<file path="src/rtl/rr_enc8to3_arbiter.sv">
// Round-robin arbiter for 8 requesters: encodes the winner to a 3-bit address, holds the
// grant until done, request drop or hold limit, then rotates priority past the winner.
module rr_enc8to3_arbiter #(
    parameter int unsigned HOLD_MAX = 16,
    parameter int unsigned CNT_W    = 5
) (
    input  logic       clk,
    input  logic       rst_n,
    input  logic [7:0] req,
    input  logic       done,
    output logic       grant_valid,
    output logic [2:0] grant_addr,
    output logic [7:0] grant_onehot,
    output logic       timeout
);

    typedef enum logic [0:0] {StIdle, StGrant} state_e;

    localparam bit          has_limit = (HOLD_MAX != 0);
    localparam int unsigned limit_int = has_limit ? HOLD_MAX - 1 : 0;
    localparam int unsigned sat_int   = has_limit ? HOLD_MAX : (2 ** CNT_W) - 1;

    localparam logic [CNT_W-1:0] limit_cnt = CNT_W'(limit_int);
    localparam logic [CNT_W-1:0] sat_cnt   = CNT_W'(sat_int);

    state_e           state_q, state_d;
    logic [2:0]       ptr_q, ptr_d;
    logic [CNT_W-1:0] cnt_q, cnt_d;
    logic [2:0]       addr_q, addr_d;
    logic             valid_q, valid_d;
    logic [7:0]       onehot_q, onehot_d;
    logic             timeout_q, timeout_d;

    logic       found;
    logic [2:0] sel;
    logic [2:0] idx;
    logic       at_limit;

    // Walk the search order backwards so the entry closest to ptr is the last one kept.
    always_comb begin
        found = 1'b0;
        sel   = ptr_q;
        idx   = '0;
        for (int i = 7; i >= 0; i--) begin
            idx = ptr_q + 3'(i);
            if (req[idx]) begin
                found = 1'b1;
                sel   = idx;
            end
        end
    end

    assign at_limit = has_limit && (cnt_q == limit_cnt);

    always_comb begin
        state_d   = state_q;
        ptr_d     = ptr_q;
        cnt_d     = cnt_q;
        addr_d    = addr_q;
        valid_d   = valid_q;
        onehot_d  = onehot_q;
        timeout_d = 1'b0;
        unique case (state_q)
            StIdle: begin
                if (found) begin
                    addr_d   = sel;
                    onehot_d = 8'b1 << sel;
                    valid_d  = 1'b1;
                    cnt_d    = '0;
                    state_d  = StGrant;
                end
            end
            StGrant: begin
                if (done || !req[addr_q] || at_limit) begin
                    valid_d   = 1'b0;
                    onehot_d  = '0;
                    ptr_d     = addr_q + 3'd1;
                    state_d   = StIdle;
                    // Only a purely forced release is flagged; done wins on the limit cycle.
                    timeout_d = at_limit && !done && req[addr_q];
                end else if (cnt_q != sat_cnt) begin
                    cnt_d = cnt_q + 1'b1;
                end
            end
            default: state_d = StIdle;
        endcase
    end

    always_ff @(posedge clk) begin
        if (!rst_n) begin
            state_q   <= StIdle;
            ptr_q     <= '0;
            cnt_q     <= '0;
            addr_q    <= '0;
            valid_q   <= 1'b0;
            onehot_q  <= '0;
            timeout_q <= 1'b0;
        end else begin
            state_q   <= state_d;
            ptr_q     <= ptr_d;
            cnt_q     <= cnt_d;
            addr_q    <= addr_d;
            valid_q   <= valid_d;
            onehot_q  <= onehot_d;
            timeout_q <= timeout_d;
        end
    end

    assign grant_valid  = valid_q;
    assign grant_addr   = addr_q;
    assign grant_onehot = onehot_q;
    assign timeout      = timeout_q;

endmodule

</file>
<file path="config.mk">
export PLATFORM = asap7
export DESIGN_NAME = rr_enc8to3_arbiter
export DESIGN_NICKNAME = d
export VERILOG_FILES = /design/src/rtl/rr_enc8to3_arbiter.sv
export SDC_FILE = /design/constraint.sdc
export NUM_CORES = 1
export LEC_CHECK = 0
export BUFFER_PORTS_ARGS = -buffer_cell BUFx2_ASAP7_75t_R
export CORE_ASPECT_RATIO = 1.75
export CORE_UTILIZATION = 25
export CORNER = TC
export DETAILED_ROUTE_END_ITERATION = 8
export PLACE_DENSITY = 0.52
export SLEW_MARGIN = 30
export SYNTH_ARGS = -nofsm -noshare
export SYNTH_HDL_FRONTEND = slang
export SYNTH_SLANG_ARGS = --single-unit
</file>
<file path="constraint.sdc">
# times in ps, capacitances in fF
create_clock -name clk -period 420 [get_ports clk]
set_clock_uncertainty 5 [all_clocks]
set_input_delay 84 -clock clk [delete_from_list [all_inputs] [get_ports clk]]
set_output_delay 84 -clock clk [all_outputs]
set_load 5 [all_outputs]
</file>
Word-level counts from Yosys, hierarchy flattened
Index checks and enable logic that the tools add are counted.
- shifts and indexed selects: 1
- equality and inequality tests: 6
- multiplexer cells: 47
- div/mod/pow operators: 0
- magnitude comparators: 9
- add/sub/neg operators: 9
- reductions and logical operators: 11
- bitwise gates (word level): 1
- $mul: 0
- operators by type and width (operator ; count):
    $lt A3 B4 Y1 const B ; 9
    $bmux W1 S3 ; 9
    $mux W3 ; 8
    $mux W1 ; 21
    $mux W8 ; 2
    $pmux W8 S2 ; 1
    $mux W5 ; 3
    $add A3 B3 Y3 const B ; 4
    $pmux W5 S2 ; 1
    $shl A1 B3 Y8 const A ; 1
    $add A3 B1 Y3 const B ; 2
    $add A3 B2 Y3 const B ; 2
    $reduce_and A2 Y1 ; 3
    $reduce_and A3 Y1 ; 2
    $add A5 B1 Y5 const B ; 1
    $eq A5 B4 Y1 const B ; 1
    $ne A5 B5 Y1 const B ; 1
    $ne A2 B1 Y1 const B ; 2
    $ne A2 B2 Y1 const B ; 2
    $pmux W1 S2 ; 2
    $logic_and A1 B1 Y1 ; 2
    $logic_not A1 Y1 ; 2
    $logic_or A1 B1 Y1 ; 2
    $not A1 Y1 ; 1
- memory bits (writable): 0
- bits in registers: 22
- latch bits: 0
- word-level logic and storage cells: 91
- memories kept: 0
- ROM bits: 0
- bits of input ports: 11
- output and inout bits: 13

Logic depth before layout (Yosys ltp)
Gate-level depths: netlist (run 1).
- depth in word-level cells: 14
- gate-level depth with buffers: 10
- gate-level depth less buffers: 8

Least setup slack after synthesis (run 1)
No wires, ideal clock.
- kind: reg-to-reg
- start point: register ptr_q[1]
- end point: register onehot_q[6] (netlist: grant_onehot[6])
- arrival time: 364.0 ps
- buffers on the path: 1
- period minus slack after synthesis: 375.3 ps
- setup time: 6.4 ps
- stages on the path, launching flop included: 10
- setup slack: 44.7 ps
- required time: 408.6 ps
- cells stage by stage: DFFHQNx1 BUFx6f NAND2x1 OA211x2 OR3x2 OA211x2 OA211x2 AO32x1 AO221x1 AO32x1
- longest elaborated chain between the ends: 14
- elaborated cells on any way between the ends: 44
- those cells by class: 7 x add/sub; 1 x eq/ne; 1 x shift; 34 x mux; 1 x reduce/logical
- RTL lines (element ; RTL line ; RTL):
    start, declared ; 27 ; logic [2:0] ptr_q, ptr_d;
    start signal, assigned ; 100 ; ptr_q <= ptr_d;
    $add A3 B3 Y3 ; 45 ; idx = ptr_q + 3'(i);
    $bmux W1 S3 ; 46 ; if (req[idx]) begin
    $mux W1 (implied by the code) ; 46 ;
    $mux W3 (8 in a row) ; 46 ;
    $shl A1 B3 Y8 ; 67 ; onehot_d = 8'b1 << sel;
    $mux W8 ; 65 ; if (found) begin
    $pmux W8 S2 ; 63 ; unique case (state_q)
    end signal, assigned ; 104 ; onehot_q <= onehot_d;
    end, declared ; 31 ; logic [7:0] onehot_q, onehot_d;
Parallel ways exist; a longest one is shown, timed or not. The select of a mux whose other input is x is not followed.
A chain may end at the register's enable or synchronous reset.

Worst setup path after layout (run 1)
- start point: register ptr_q[1]
- end point: register onehot_q[7] (netlist: grant_onehot[7])
Same word-level chain as after synthesis.

==> results of run 1 <==
metal layers:
layer	vias to the layer above	global-route usage
M7	-	0
M4	6	0.0107
M6	0	0
M2	1190	0.0915
M5	0	0.00828
M1	913	-
M3	61	0.112
cells by family after synthesis:
| family | count (synthesis) |
|---|---|
| xor gates and xnor gates | 11 |
| and+or+nand+nor | 94 |
| buffers and inverters | 46 |
| DFF | 22 |
| AOI/OAI and AO/OA | 69 |
registers in the layout, indices dropped and copies added, names as in the netlist:
| signal | cells |
|---|---|
| timeout | 1 |
| grant_addr | 3 |
| cnt_q | 5 |
| grant_valid | 1 |
| state_q | 1 |
| ptr_q | 3 |
| grant_onehot | 8 |
cells in the mapped netlist, types with 4 or more instances:
cell type | count | area share
INVx1_ASAP7_75t_R | 34 | 0.052
OA211x2_ASAP7_75t_R | 24 | 0.099
NAND2x1_ASAP7_75t_R | 23 | 0.071
DFFHQNx1_ASAP7_75t_R | 22 | 0.23
OR3x1_ASAP7_75t_R | 18 | 0.055
AND2x2_ASAP7_75t_R | 13 | 0.040
OA21x2_ASAP7_75t_R | 10 | 0.036
AO32x1_ASAP7_75t_R | 9 | 0.037
NOR2x1_ASAP7_75t_R | 9 | 0.028
AND3x1_ASAP7_75t_R | 8 | 0.025
XNOR2x2_ASAP7_75t_R | 8 | 0.045
BUFx2_ASAP7_75t_R | 7 | 0.018
AND4x1_ASAP7_75t_R | 6 | 0.022
OR2x2_ASAP7_75t_R | 6 | 0.018
AO21x1_ASAP7_75t_R | 5 | 0.015
AO221x1_ASAP7_75t_R | 4 | 0.021
AOI211x1_ASAP7_75t_R | 4 | 0.025
NOR3x1_ASAP7_75t_R | 4 | 0.023
OA31x2_ASAP7_75t_R | 4 | 0.031
metrics by stage:
step           std cells  cell area (µm²)
6_report             365             33.0
5_1_grt              365             33.0
4_1_cts              365             33.0
3_5_place_dp         361             32.5
3_3_place_gp         361             32.5
2_1_floorplan        242             28.4
worst paths after layout:
kind / start / to / slack, ps / cells after the start
worst max-delay path: ptr_q[1]$_SDFFE_PN0P_ / grant_onehot[7]$_SDFFE_PN0P_ / 20 / 9
worst min-delay path: cnt_q[4]$_SDFFE_PN0P_ / cnt_q[4]$_SDFFE_PN0P_ / 52 / 1
worst min register to register: cnt_q[4]$_SDFFE_PN0P_ / cnt_q[4]$_SDFFE_PN0P_ / 52 / 1
worst max register to register: ptr_q[1]$_SDFFE_PN0P_ / grant_onehot[7]$_SDFFE_PN0P_ / 20 / 9
final cells by class:
cell class / instances / area (µm²)
well taps: 102 / 2.97
flip-flops and latches: 22 / 6.42
clock buffers: 4 / 0.423
repair buffers: 27 / 2.08
fillers: 559 / 77.1
inverters: 36 / 1.62
multi-input cells: 174 / 19.4
cells in the final DEF, fill, tap and decap left out, drive strengths merged:
| cell | instances |
|---|---|
| OA31 | 4 |
| OR2 | 6 |
| AO21 | 5 |
| INV | 36 |
| AO221 | 4 |
| AOI221 | 1 |
| OR5 | 3 |
| NOR3 | 4 |
| OA211 | 24 |
| AOI21 | 2 |
| OR3 | 19 |
| OA33 | 1 |
| AO32 | 9 |
| AND3 | 8 |
| OAI21 | 3 |
| NOR2 | 9 |
| AND5 | 1 |
| OA21 | 10 |
| OR4 | 1 |
| DFFHQN | 22 |
| NAND3 | 1 |
| AND2 | 13 |
| AND4 | 6 |
| NAND2 | 23 |
| AO211 | 2 |
| XOR2 | 3 |
| AOI211 | 4 |
| XNOR2 | 8 |
| BUF | 31 |
report_power, final:
part	total [mW]	internal, mW	switching (mW)	leakage, nW
Sequential	0.109	0.0915	0.0180	4.90
Clock	0.0364	0.0173	0.0190	0.495
Combinational	0.389	0.182	0.206	19.4
worst max-delay path, cell delays in order, from the launching register on:
cell and delay [ps]:
DFFHQNx1_ASAP7_75t_R 55, BUFx6f_ASAP7_75t_R 31, INVx3_ASAP7_75t_R 27, AOI211x1_ASAP7_75t_R 34
OR3x2_ASAP7_75t_R 50, OA211x2_ASAP7_75t_R 42, OA211x2_ASAP7_75t_R 33, AO32x1_ASAP7_75t_R 36
AO221x1_ASAP7_75t_R 43, AO32x1_ASAP7_75t_R 34
==> metrics.sh, run 1 <==
RUN_STATUS='complete, no violations'
CORE-AREA_UM2=110
FINAL_TOTAL_NEGATIVE_SETUP_SLACK_PS=0
FLOORPLAN.DIE.HEIGHT_UM=16.1
WIRELENGTH_UM=611
WL_M4_UM=34
DIE_AREA_UM2=162
POSTSYNTH.ASYNCRESETSHARE=0
PLACE_WORST_SETUP_SLACK_PS=19.4
POWER_mW=0.534
DOMINANT_COMBINATIONAL_CELL_FAMILY_BY_AREA_AFTER_SYNTHESIS='compound AO/OA/AOI/OAI gates'
FINAL_ANTENNA_NET_COUNT=0
INITIAL_CELL_DENSITY_OF_THE_CORE=0.258
VIAS=2170
IR_WORST_VDD_uV=2660
FINISH.UTILIZATION=0.300
MAXCLOCKFREQUENCY_MHz=2500
POST_SYNTH_INST_COUNT=242
UNREPAIRED_SETUP_ENDPOINTS_AFTER_GLOBAL_ROUTING='no'
GRT_USAGE=0.0468
GRT_FIRST_PASS_WIRELENGTH_UM=984
PORT_BUFFERS=23
CLK-INSERTION-DELAY-LATE_PS=53
DETAIL_ROUTE.WL_PER_CELL_UM=1.67
MIN-DELAY-PATH-CLASS='flop to flop'
POST_SYNTH_XOR_AREA_FRACTION=0.0621
TIMING.FINAL.CRIT_PERIOD_PS=400
MAX_CAP_VIOLS=0
YS_FF_LATCH=22
CP.REQUIRED_PS=465
CP_MAX_FO=32
CTS.SINK_COUNT=22
SYN2LAYOUT_AREA_GROWTH_PCT=16.1
POWER_DENSITY_mW_PER_MM2=16200
CP-START-KIND='flop'
CTS_ROOT_BUF='BUFx4_ASAP7_75t_R'
FRACTION_OF_LAYOUT_INSTANCES_USING_A_DRIVE_STRENGTH_ABOVE_1=0.399
MAX-SLEW-MARGIN-REL=0.676
SEQUENTIAL_FRACTION_OF_THE_SYNTHESIS_AREA=0.226
CRITPATHCAPTURETYPE='flop'
FLOORPLAN.DIE.WIDTH_UM=10.1
ROUTE.DETAILED.VIAS_PER_INST=5.95
CTS.REPORTEDPATHS.CLKPINSLEW_PS=24
SYN_AREA_PER_CELL_UM2=0.117
CTS_SETUP_BUFFERS=0
CTS_HTREE_LEVELS=1
DETAIL_ROUTE.ITER0.VIOLATIONS=58
SYNTH-ADDER-AREA-SHARE=0
HOLD_WS_PS=52.1
ROUTE.DETAILED.DRC=0
CTS-BUFFERS-INSERTED=3
TIMING.FINAL.HOLD_VIOLATIONS=0
SYNTH-WARNING-COUNT=1
BOUNDARYPINS=24
SYNTH_CELL_TYPE_COUNT=34
SYNTH-COMPOUND-AREA-SHARE=0.312
DRT-M2-WL_UM=219
POST_CTS_RESIZED=0
DETAILROUTE.WIRELENGTH.M3_UM=350
GRT_MAX_DEGREE=33
ROUTED.TOP_LAYER='M5'
SYNTHSIMPLEGATEAREAFRAC=0.311
TIMING.SETUP.CRITICAL_PATH_CLASS='flop to flop'
CLOCKBUFFERDEPTH=2
STD_CELL_ROWS=51
FIRST_GLOBAL_VIAS=2068
SETUP_VIOL=0
DPL.HPWL_UM=522
SYNTH-MAIN-FF-CELL='DFFHQNx1_ASAP7_75t_R'
TIMING.FINAL.MAX_SLEW_VIOLATIONS=0
CTS_HOLD_BUF=0
CTS_TREE='built'
FINALWEIGHTEDCONGESTION=0.537
SYNTH_NETS=253
DRTPASS1ITERATIONS=3
POWER.STATIC_LEAKAGE_nW=24.8
SYN_AREA_UM2=28.4
MIN_PERIOD_OVER_PERIOD=0.952
WORST_SLACK_PS=20.3
GRT_OVERFLOW_TOTAL=0
NNETSFINAL=275
WORST_SLEW_PIN_SLEW_PS=104
WORST_EP_ARRIVAL_TIME_PS=444
ANTENNA_CELLS=0
Power figures use the tool's default switching activity.
==> run 2: changes to the inputs <==
--- a/config.mk
+++ b/config.mk
@@ -10,6 +10,7 @@
 export CORE_UTILIZATION = 25
 export CORNER = TC
 export DETAILED_ROUTE_END_ITERATION = 8
+export GPL_TIMING_DRIVEN = 0
 export PLACE_DENSITY = 0.52
 export SLEW_MARGIN = 30
 export SYNTH_ARGS = -nofsm -noshare
==> constraint.sdc (replaced) <==
# times in ps, capacitances in fF
create_clock -name clk -period 420 [get_ports clk]
set_clock_uncertainty 5 [all_clocks]
set_input_delay 84 -clock clk [delete_from_list [all_inputs] [get_ports clk]]
set_output_delay 84 -clock clk [all_outputs]
set_load 1 [all_outputs]
==> run 2 against run 1 <==
First-iteration DRC count decreased by 43%. Non-clock buffer count is 8 higher. Sequential share of layout area is 0.40 points lower. Global-route usage is 0.14 points higher. Critical path depth unchanged. Count of clock-buffer cells in the layout stayed put. Total power shrank 1.1%. Largest cell class unchanged. Highest routed layer unchanged.
==> metrics.sh, run 2 (synthesized netlist as in run 1, its figures left out) <==
FLOORPLAN.DIE.WIDTH_UM=10.1
UNREPAIRED_SETUP_ENDPOINTS_AFTER_GLOBAL_ROUTING='no'
LARGEST_REGISTER_FF_COUNT=8
FINAL_COMMON_CELL='INVx1_ASAP7_75t_R'
MAX-SLEW-MARGIN-REL=0.801
BOUNDARYPINS=24
TIMING.FINAL.CRIT_PERIOD_PS=401
STD_CELL_ROWS=51
MIN_PERIOD_OVER_PERIOD=0.954
ANTENNA_CELLS=0
FINALWEIGHTEDCONGESTION=0.536
CTS.SINK_COUNT=22
CTS_TREE='built'
DETAIL_ROUTE.ITER0.VIOLATIONS=33
CLOCKBUFFERDEPTH=2
CP_MAX_FO=10
MOSTFREQUENTLAYOUTCELLS='INVx1_ASAP7_75t_R (34), BUFx2_ASAP7_75t_R (30), OA211x2_ASAP7_75t_R (24)'
GRT_MAX_DEGREE=13
TIMING.FINAL.HOLD_VIOLATIONS=0
RUN_STATUS='complete, no violations'
DETAIL_ROUTE.WL_PER_CELL_UM=1.68
SYN2LAYOUT_AREA_GROWTH_PCT=18.5
CTS_HTREE_LEVELS=1
VIAS=2240
WORST_SLEW_PIN_SLEW_PS=63.7
WIRELENGTH_UM=628
GRT_OVERFLOW_TOTAL=0
HOLD_WS_PS=52.0
CTS.REPORTEDPATHS.CLKPINSLEW_PS=25
DPL.HPWL_UM=524
FILLERINSTANCES=559
FINAL_ANTENNA_NET_COUNT=0
CRITPATHCAPTURETYPE='flop'
REGTOREGSETUPSLACK_PS=19
DETAILROUTE.WIRELENGTH.M3_UM=351
DRTPASS1ITERATIONS=4
GRT_FIRST_PASS_WIRELENGTH_UM=1010
POST_CTS_RESIZED=0
CP-START-KIND='flop'
POWER_DENSITY_mW_PER_MM2=15700
MAX_CAP_VIOLS=0
ROUTE.DETAILED.DRC=0
NNETSFINAL=283
TIMING.SETUP.CRITICAL_PATH_CLASS='flop to flop'
MAXCLOCKFREQUENCY_MHz=2500
INITIAL_CELL_DENSITY_OF_THE_CORE=0.258
CORE-AREA_UM2=110
CTS-BUFFERS-INSERTED=3
WORST_SLACK_PS=19.4
FIRST_GLOBAL_VIAS=2077
FINAL_TOTAL_NEGATIVE_SETUP_SLACK_PS=0
FRACTION_OF_LAYOUT_INSTANCES_USING_A_DRIVE_STRENGTH_ABOVE_1=0.417
MIN-DELAY-PATH-CLASS='flop to flop'
WORST_EP_ARRIVAL_TIME_PS=447
PLACE_WORST_SETUP_SLACK_PS=11.6
CLK-INSERTION-DELAY-LATE_PS=53
DRT-M2-WL_UM=231
ROUTE.DETAILED.VIAS_PER_INST=6.01
SETUP_VIOL=0
WL_M4_UM=36
GRT_USAGE=0.0481
CTS_ROOT_BUF='BUFx4_ASAP7_75t_R'
POWER.STATIC_LEAKAGE_nW=25.8
TIMING.FINAL.MAX_SLEW_VIOLATIONS=0
DIE_AREA_UM2=162
IR_WORST_VDD_uV=2450
CTS_HOLD_BUF=0
CP.REQUIRED_PS=467
PORT_BUFFERS=23
FLOORPLAN.DIE.HEIGHT_UM=16.1
==> run 2: where the power goes <==
part	leakage [nW]	total, mW	switching [mW]	internal (mW)
Combinational	20.4	0.388	0.199	0.189
Clock	0.495	0.0369	0.0195	0.0174
Sequential	4.90	0.103	0.0114	0.0917
Total	25.8	0.528	0.230	0.298
==> run 2: worst max-delay path, cell delays in order, from the launching register on <==
cell	delay, ps
DFFHQNx1_ASAP7_75t_R	67
BUFx6f_ASAP7_75t_R	31
INVx3_ASAP7_75t_R	19
AOI211x1_ASAP7_75t_R	32
OR3x2_ASAP7_75t_R	50
OA211x2_ASAP7_75t_R	42
OA211x2_ASAP7_75t_R	33
AO32x1_ASAP7_75t_R	36
AO221x1_ASAP7_75t_R	45
AO32x1_ASAP7_75t_R	35
==> run 2: metal layers <==
layer	GRT usage	share of wire
M2	0.0960	0.37
M5	0.00978	0.014
M7	0	0
M4	0.00944	0.057
M3	0.114	0.56
M6	0	0
==> run 2: worst paths after layout <==
check / startpoint / endpoint / cells after the start
max: ptr_q[1]$_SDFFE_PN0P_ / grant_onehot[7]$_SDFFE_PN0P_ / 9
min: cnt_q[4]$_SDFFE_PN0P_ / cnt_q[4]$_SDFFE_PN0P_ / 1
max reg2reg: ptr_q[1]$_SDFFE_PN0P_ / grant_onehot[7]$_SDFFE_PN0P_ / 9
min reg2reg: cnt_q[4]$_SDFFE_PN0P_ / cnt_q[4]$_SDFFE_PN0P_ / 1
==> run 2: metrics by stage <==
step	util	area, µm²	std cells	power (mW)
after floorplan	-	28.4	242	0.436
after global placement	0.300	33.1	367	0.492
after detailed placement	0.300	33.1	367	0.493
after CTS	0.304	33.5	371	0.529
after global routing	0.306	33.7	373	0.553
final	0.306	33.7	373	0.528
==> run 2: what timing repair did <==
action	4_1_cts	5_1_grt
setup endpoints to repair	0	5
setup buffers	0	2
hold endpoints to repair	0	0
==> run 2: final cells by class <==
class                           count  area [µm²]  share of cell area
Clock buffer                        4       0.423              0.0126
Timing Repair Buffer               25        1.85              0.0550
Sequential cell                    22        6.42               0.191
Buffer                             10       0.919              0.0273
Inverter                           36        1.62              0.0481
Tap cell                          102        2.97              0.0884
Multi-Input combinational cell    174        19.4               0.578
==> run 3: changes to the inputs <==
--- a/config.mk
+++ b/config.mk
@@ -6,7 +6,6 @@
 export NUM_CORES = 1
 export LEC_CHECK = 0
 export BUFFER_PORTS_ARGS = -buffer_cell BUFx2_ASAP7_75t_R
-export CORE_ASPECT_RATIO = 1.75
 export CORE_UTILIZATION = 25
 export CORNER = TC
 export DETAILED_ROUTE_END_ITERATION = 8
==> constraint.sdc (replaced) <==
# times in ps, capacitances in fF
create_clock -name clk -period 420 [get_ports clk]
set_clock_uncertainty 5 [all_clocks]
set_input_delay 84 -clock clk [delete_from_list [all_inputs] [get_ports clk]]
set_output_delay 84 -clock clk [all_outputs]
set_load 0.5 [all_outputs]
==> run 3 against run 2 <==
Non-clock buffer count shrank 2. Count of clock-buffer cells in the layout fell by 1. Cell count is 7.0% lower. Register-to-register slack worse by 6 ps. Routed wire length shrank 2.1%. Cell area decreased by 3.0%. Total power fell by 2.5%. Critical endpoint unchanged. Critical path type unchanged.
==> metrics.sh, run 3 (synthesized netlist as in run 1, its figures left out) <==
CTS.REPORTEDPATHS.CLKPINSLEW_PS=40
CRITICAL-PATH-MAX-STAGE-DELAY_PS=76
UNREPAIRED_SETUP_ENDPOINTS_AFTER_GLOBAL_ROUTING='no'
IR_WORST_VDD_uV=3780
DP_CELLS=343
WORST_SLEW_PIN_SLEW_PS=63.0
FIN_CELLS=347
MAX_CAP_VIOLS=0
STD_CELL_ROWS=39
CTS_TREE='built'
FLOORPLAN.DIE.WIDTH_UM=12.7
ROUTE.DETAILED.DRC=0
FINALWEIGHTEDCONGESTION=0.550
MIN-DELAY-PATH-CLASS='flop to flop'
WORST_EP_ARRIVAL_TIME_PS=453
CTS.SINK_COUNT=22
CORE-AREA_UM2=111
TIMING.SETUP.CRITICAL_PATH_CLASS='flop to flop'
GRT_FIRST_PASS_WIRELENGTH_UM=975
MIN_PERIOD_OVER_PERIOD=0.969
DPL.HPWL_UM=496
ROUTE.DETAILED.VIAS_PER_INST=6.61
WIRELENGTH_UM=615
CRITICAL_PATH.CELL_CHAIN='BUFx6f -> INVx3 -> AOI211x1 -> OR3x2 -> OA211x2 -> OA211x2 -> AO32x1 -> AO221x1 -> AO32x1'
MULTI_INPUT_COMB_AREA_UM2=19.4
POWER_DENSITY_mW_PER_MM2=15800
FINAL-SEQ-AREA_UM2=6.42
WL_M4_UM=43
CRITICAL_PATH.SLOWEST_CELL='DFFHQNx1_ASAP7_75t_R'
CP_MAX_FO=10
MAXCLOCKFREQUENCY_MHz=2460
CTS_HOLD_BUF=0
TIMING.FINAL.MAX_SLEW_VIOLATIONS=0
FLOORPLAN.DIE.HEIGHT_UM=12.7
BOUNDARYPINS=24
HOLD_WS_PS=52.5
MAX-SLEW-MARGIN-REL=0.803
FINAL_TOTAL_NEGATIVE_SETUP_SLACK_PS=0
GRT_MAX_DEGREE=14
CTS-BUFFERS-INSERTED=3
NNETSFINAL=281
VIAS=2294
GRT_USAGE=0.0457
CP-START-KIND='flop'
RUN_STATUS='complete, no violations'
FRACTION_OF_LAYOUT_INSTANCES_USING_A_DRIVE_STRENGTH_ABOVE_1=0.413
CRITICAL_PATH.N_BUFFERS_INVERTERS=2
CTS_SETUP_BUFFERS=0
LARGEST_REGISTER_FF_COUNT=8
CP.REQUIRED_PS=467
CLOCKBUFFERDEPTH=2
DETAIL_ROUTE.WL_PER_CELL_UM=1.77
DRT-M2-WL_UM=279
POWER.STATIC_LEAKAGE_nW=25.2
CTS_ROOT_BUF='BUFx2_ASAP7_75t_R'
TIMING.FINAL.HOLD_VIOLATIONS=0
CRITPATHCAPTURETYPE='flop'
POST_CTS_RESIZED=0
DETAILROUTE.WIRELENGTH.M3_UM=284
FIRST_GLOBAL_VIAS=1989
FINAL_COMMON_CELL='INVx1_ASAP7_75t_R'
PORT_BUFFERS=23
GRT_OVERFLOW_TOTAL=0
FILLERINSTANCES=547
CLK-INSERTION-DELAY-LATE_PS=50
TIMING.FINAL.CRIT_PERIOD_PS=407
INITIAL_CELL_DENSITY_OF_THE_CORE=0.255
TIMING.CRITICAL_PATH.MAX_DELAY_FAMILY='compound AO/OA/AOI/OAI gates'
FINAL_ANTENNA_NET_COUNT=0
CTS_HTREE_LEVELS=1
DRTPASS1ITERATIONS=4
DIE_AREA_UM2=160
ANTENNA_CELLS=0
SETUP_VIOL=0
REGTOREGSETUPSLACK_PS=13
MOSTFREQUENTLAYOUTCELLS='INVx1_ASAP7_75t_R (34), BUFx2_ASAP7_75t_R (33), OA211x2_ASAP7_75t_R (24)'
DETAIL_ROUTE.ITER0.VIOLATIONS=65
SYN2LAYOUT_AREA_GROWTH_PCT=14.9
[run 3: final timing paths]
check / from / to / cells after the start
setup / recovery: ptr_q[1]$_SDFFE_PN0P_ / grant_onehot[7]$_SDFFE_PN0P_ / 9
hold / removal: cnt_q[4]$_SDFFE_PN0P_ / cnt_q[4]$_SDFFE_PN0P_ / 1
setup reg to reg: ptr_q[1]$_SDFFE_PN0P_ / grant_onehot[7]$_SDFFE_PN0P_ / 9
hold reg to reg: cnt_q[4]$_SDFFE_PN0P_ / cnt_q[4]$_SDFFE_PN0P_ / 1
[run 3: metal layers]
layer,vias up,track usage,share of wire
M7,-,0,0
M6,0,0,0
M5,0,0.00760,0.013
M4,13,0.0120,0.070
M3,108,0.0865,0.46
M2,1248,0.116,0.45
M1,925,-,-
[run 3: final cells by class]
type,instances,area share
Buffer,10,0.0281
Clock buffer,3,0.00670
Clock inverter,1,0.00223
Inverter,36,0.0496
Multi-Input combinational cell,174,0.596
Sequential cell,22,0.197
Tap cell,78,0.0697
Timing Repair Buffer,23,0.0514
[run 3: through the flow]
step	total power [mW]	instance area, µm²	worst slack (ps)	utilization
after global routing	0.537	32.6	2.67	0.293
after detailed placement	0.489	32.4	14.4	0.290
after floorplan	0.434	28.4	44.7	-
after global placement	0.489	32.4	14.6	0.290
final	0.515	32.6	13.1	0.293
after CTS	0.516	32.6	14.0	0.293
[run 3: power by group]
group / internal (mW) / switching [mW] / total (mW)
clock network: 0.00845 / 0.0205 / 0.0289
logic: 0.187 / 0.197 / 0.383
registers: 0.0914 / 0.0117 / 0.103
total: 0.287 / 0.229 / 0.515
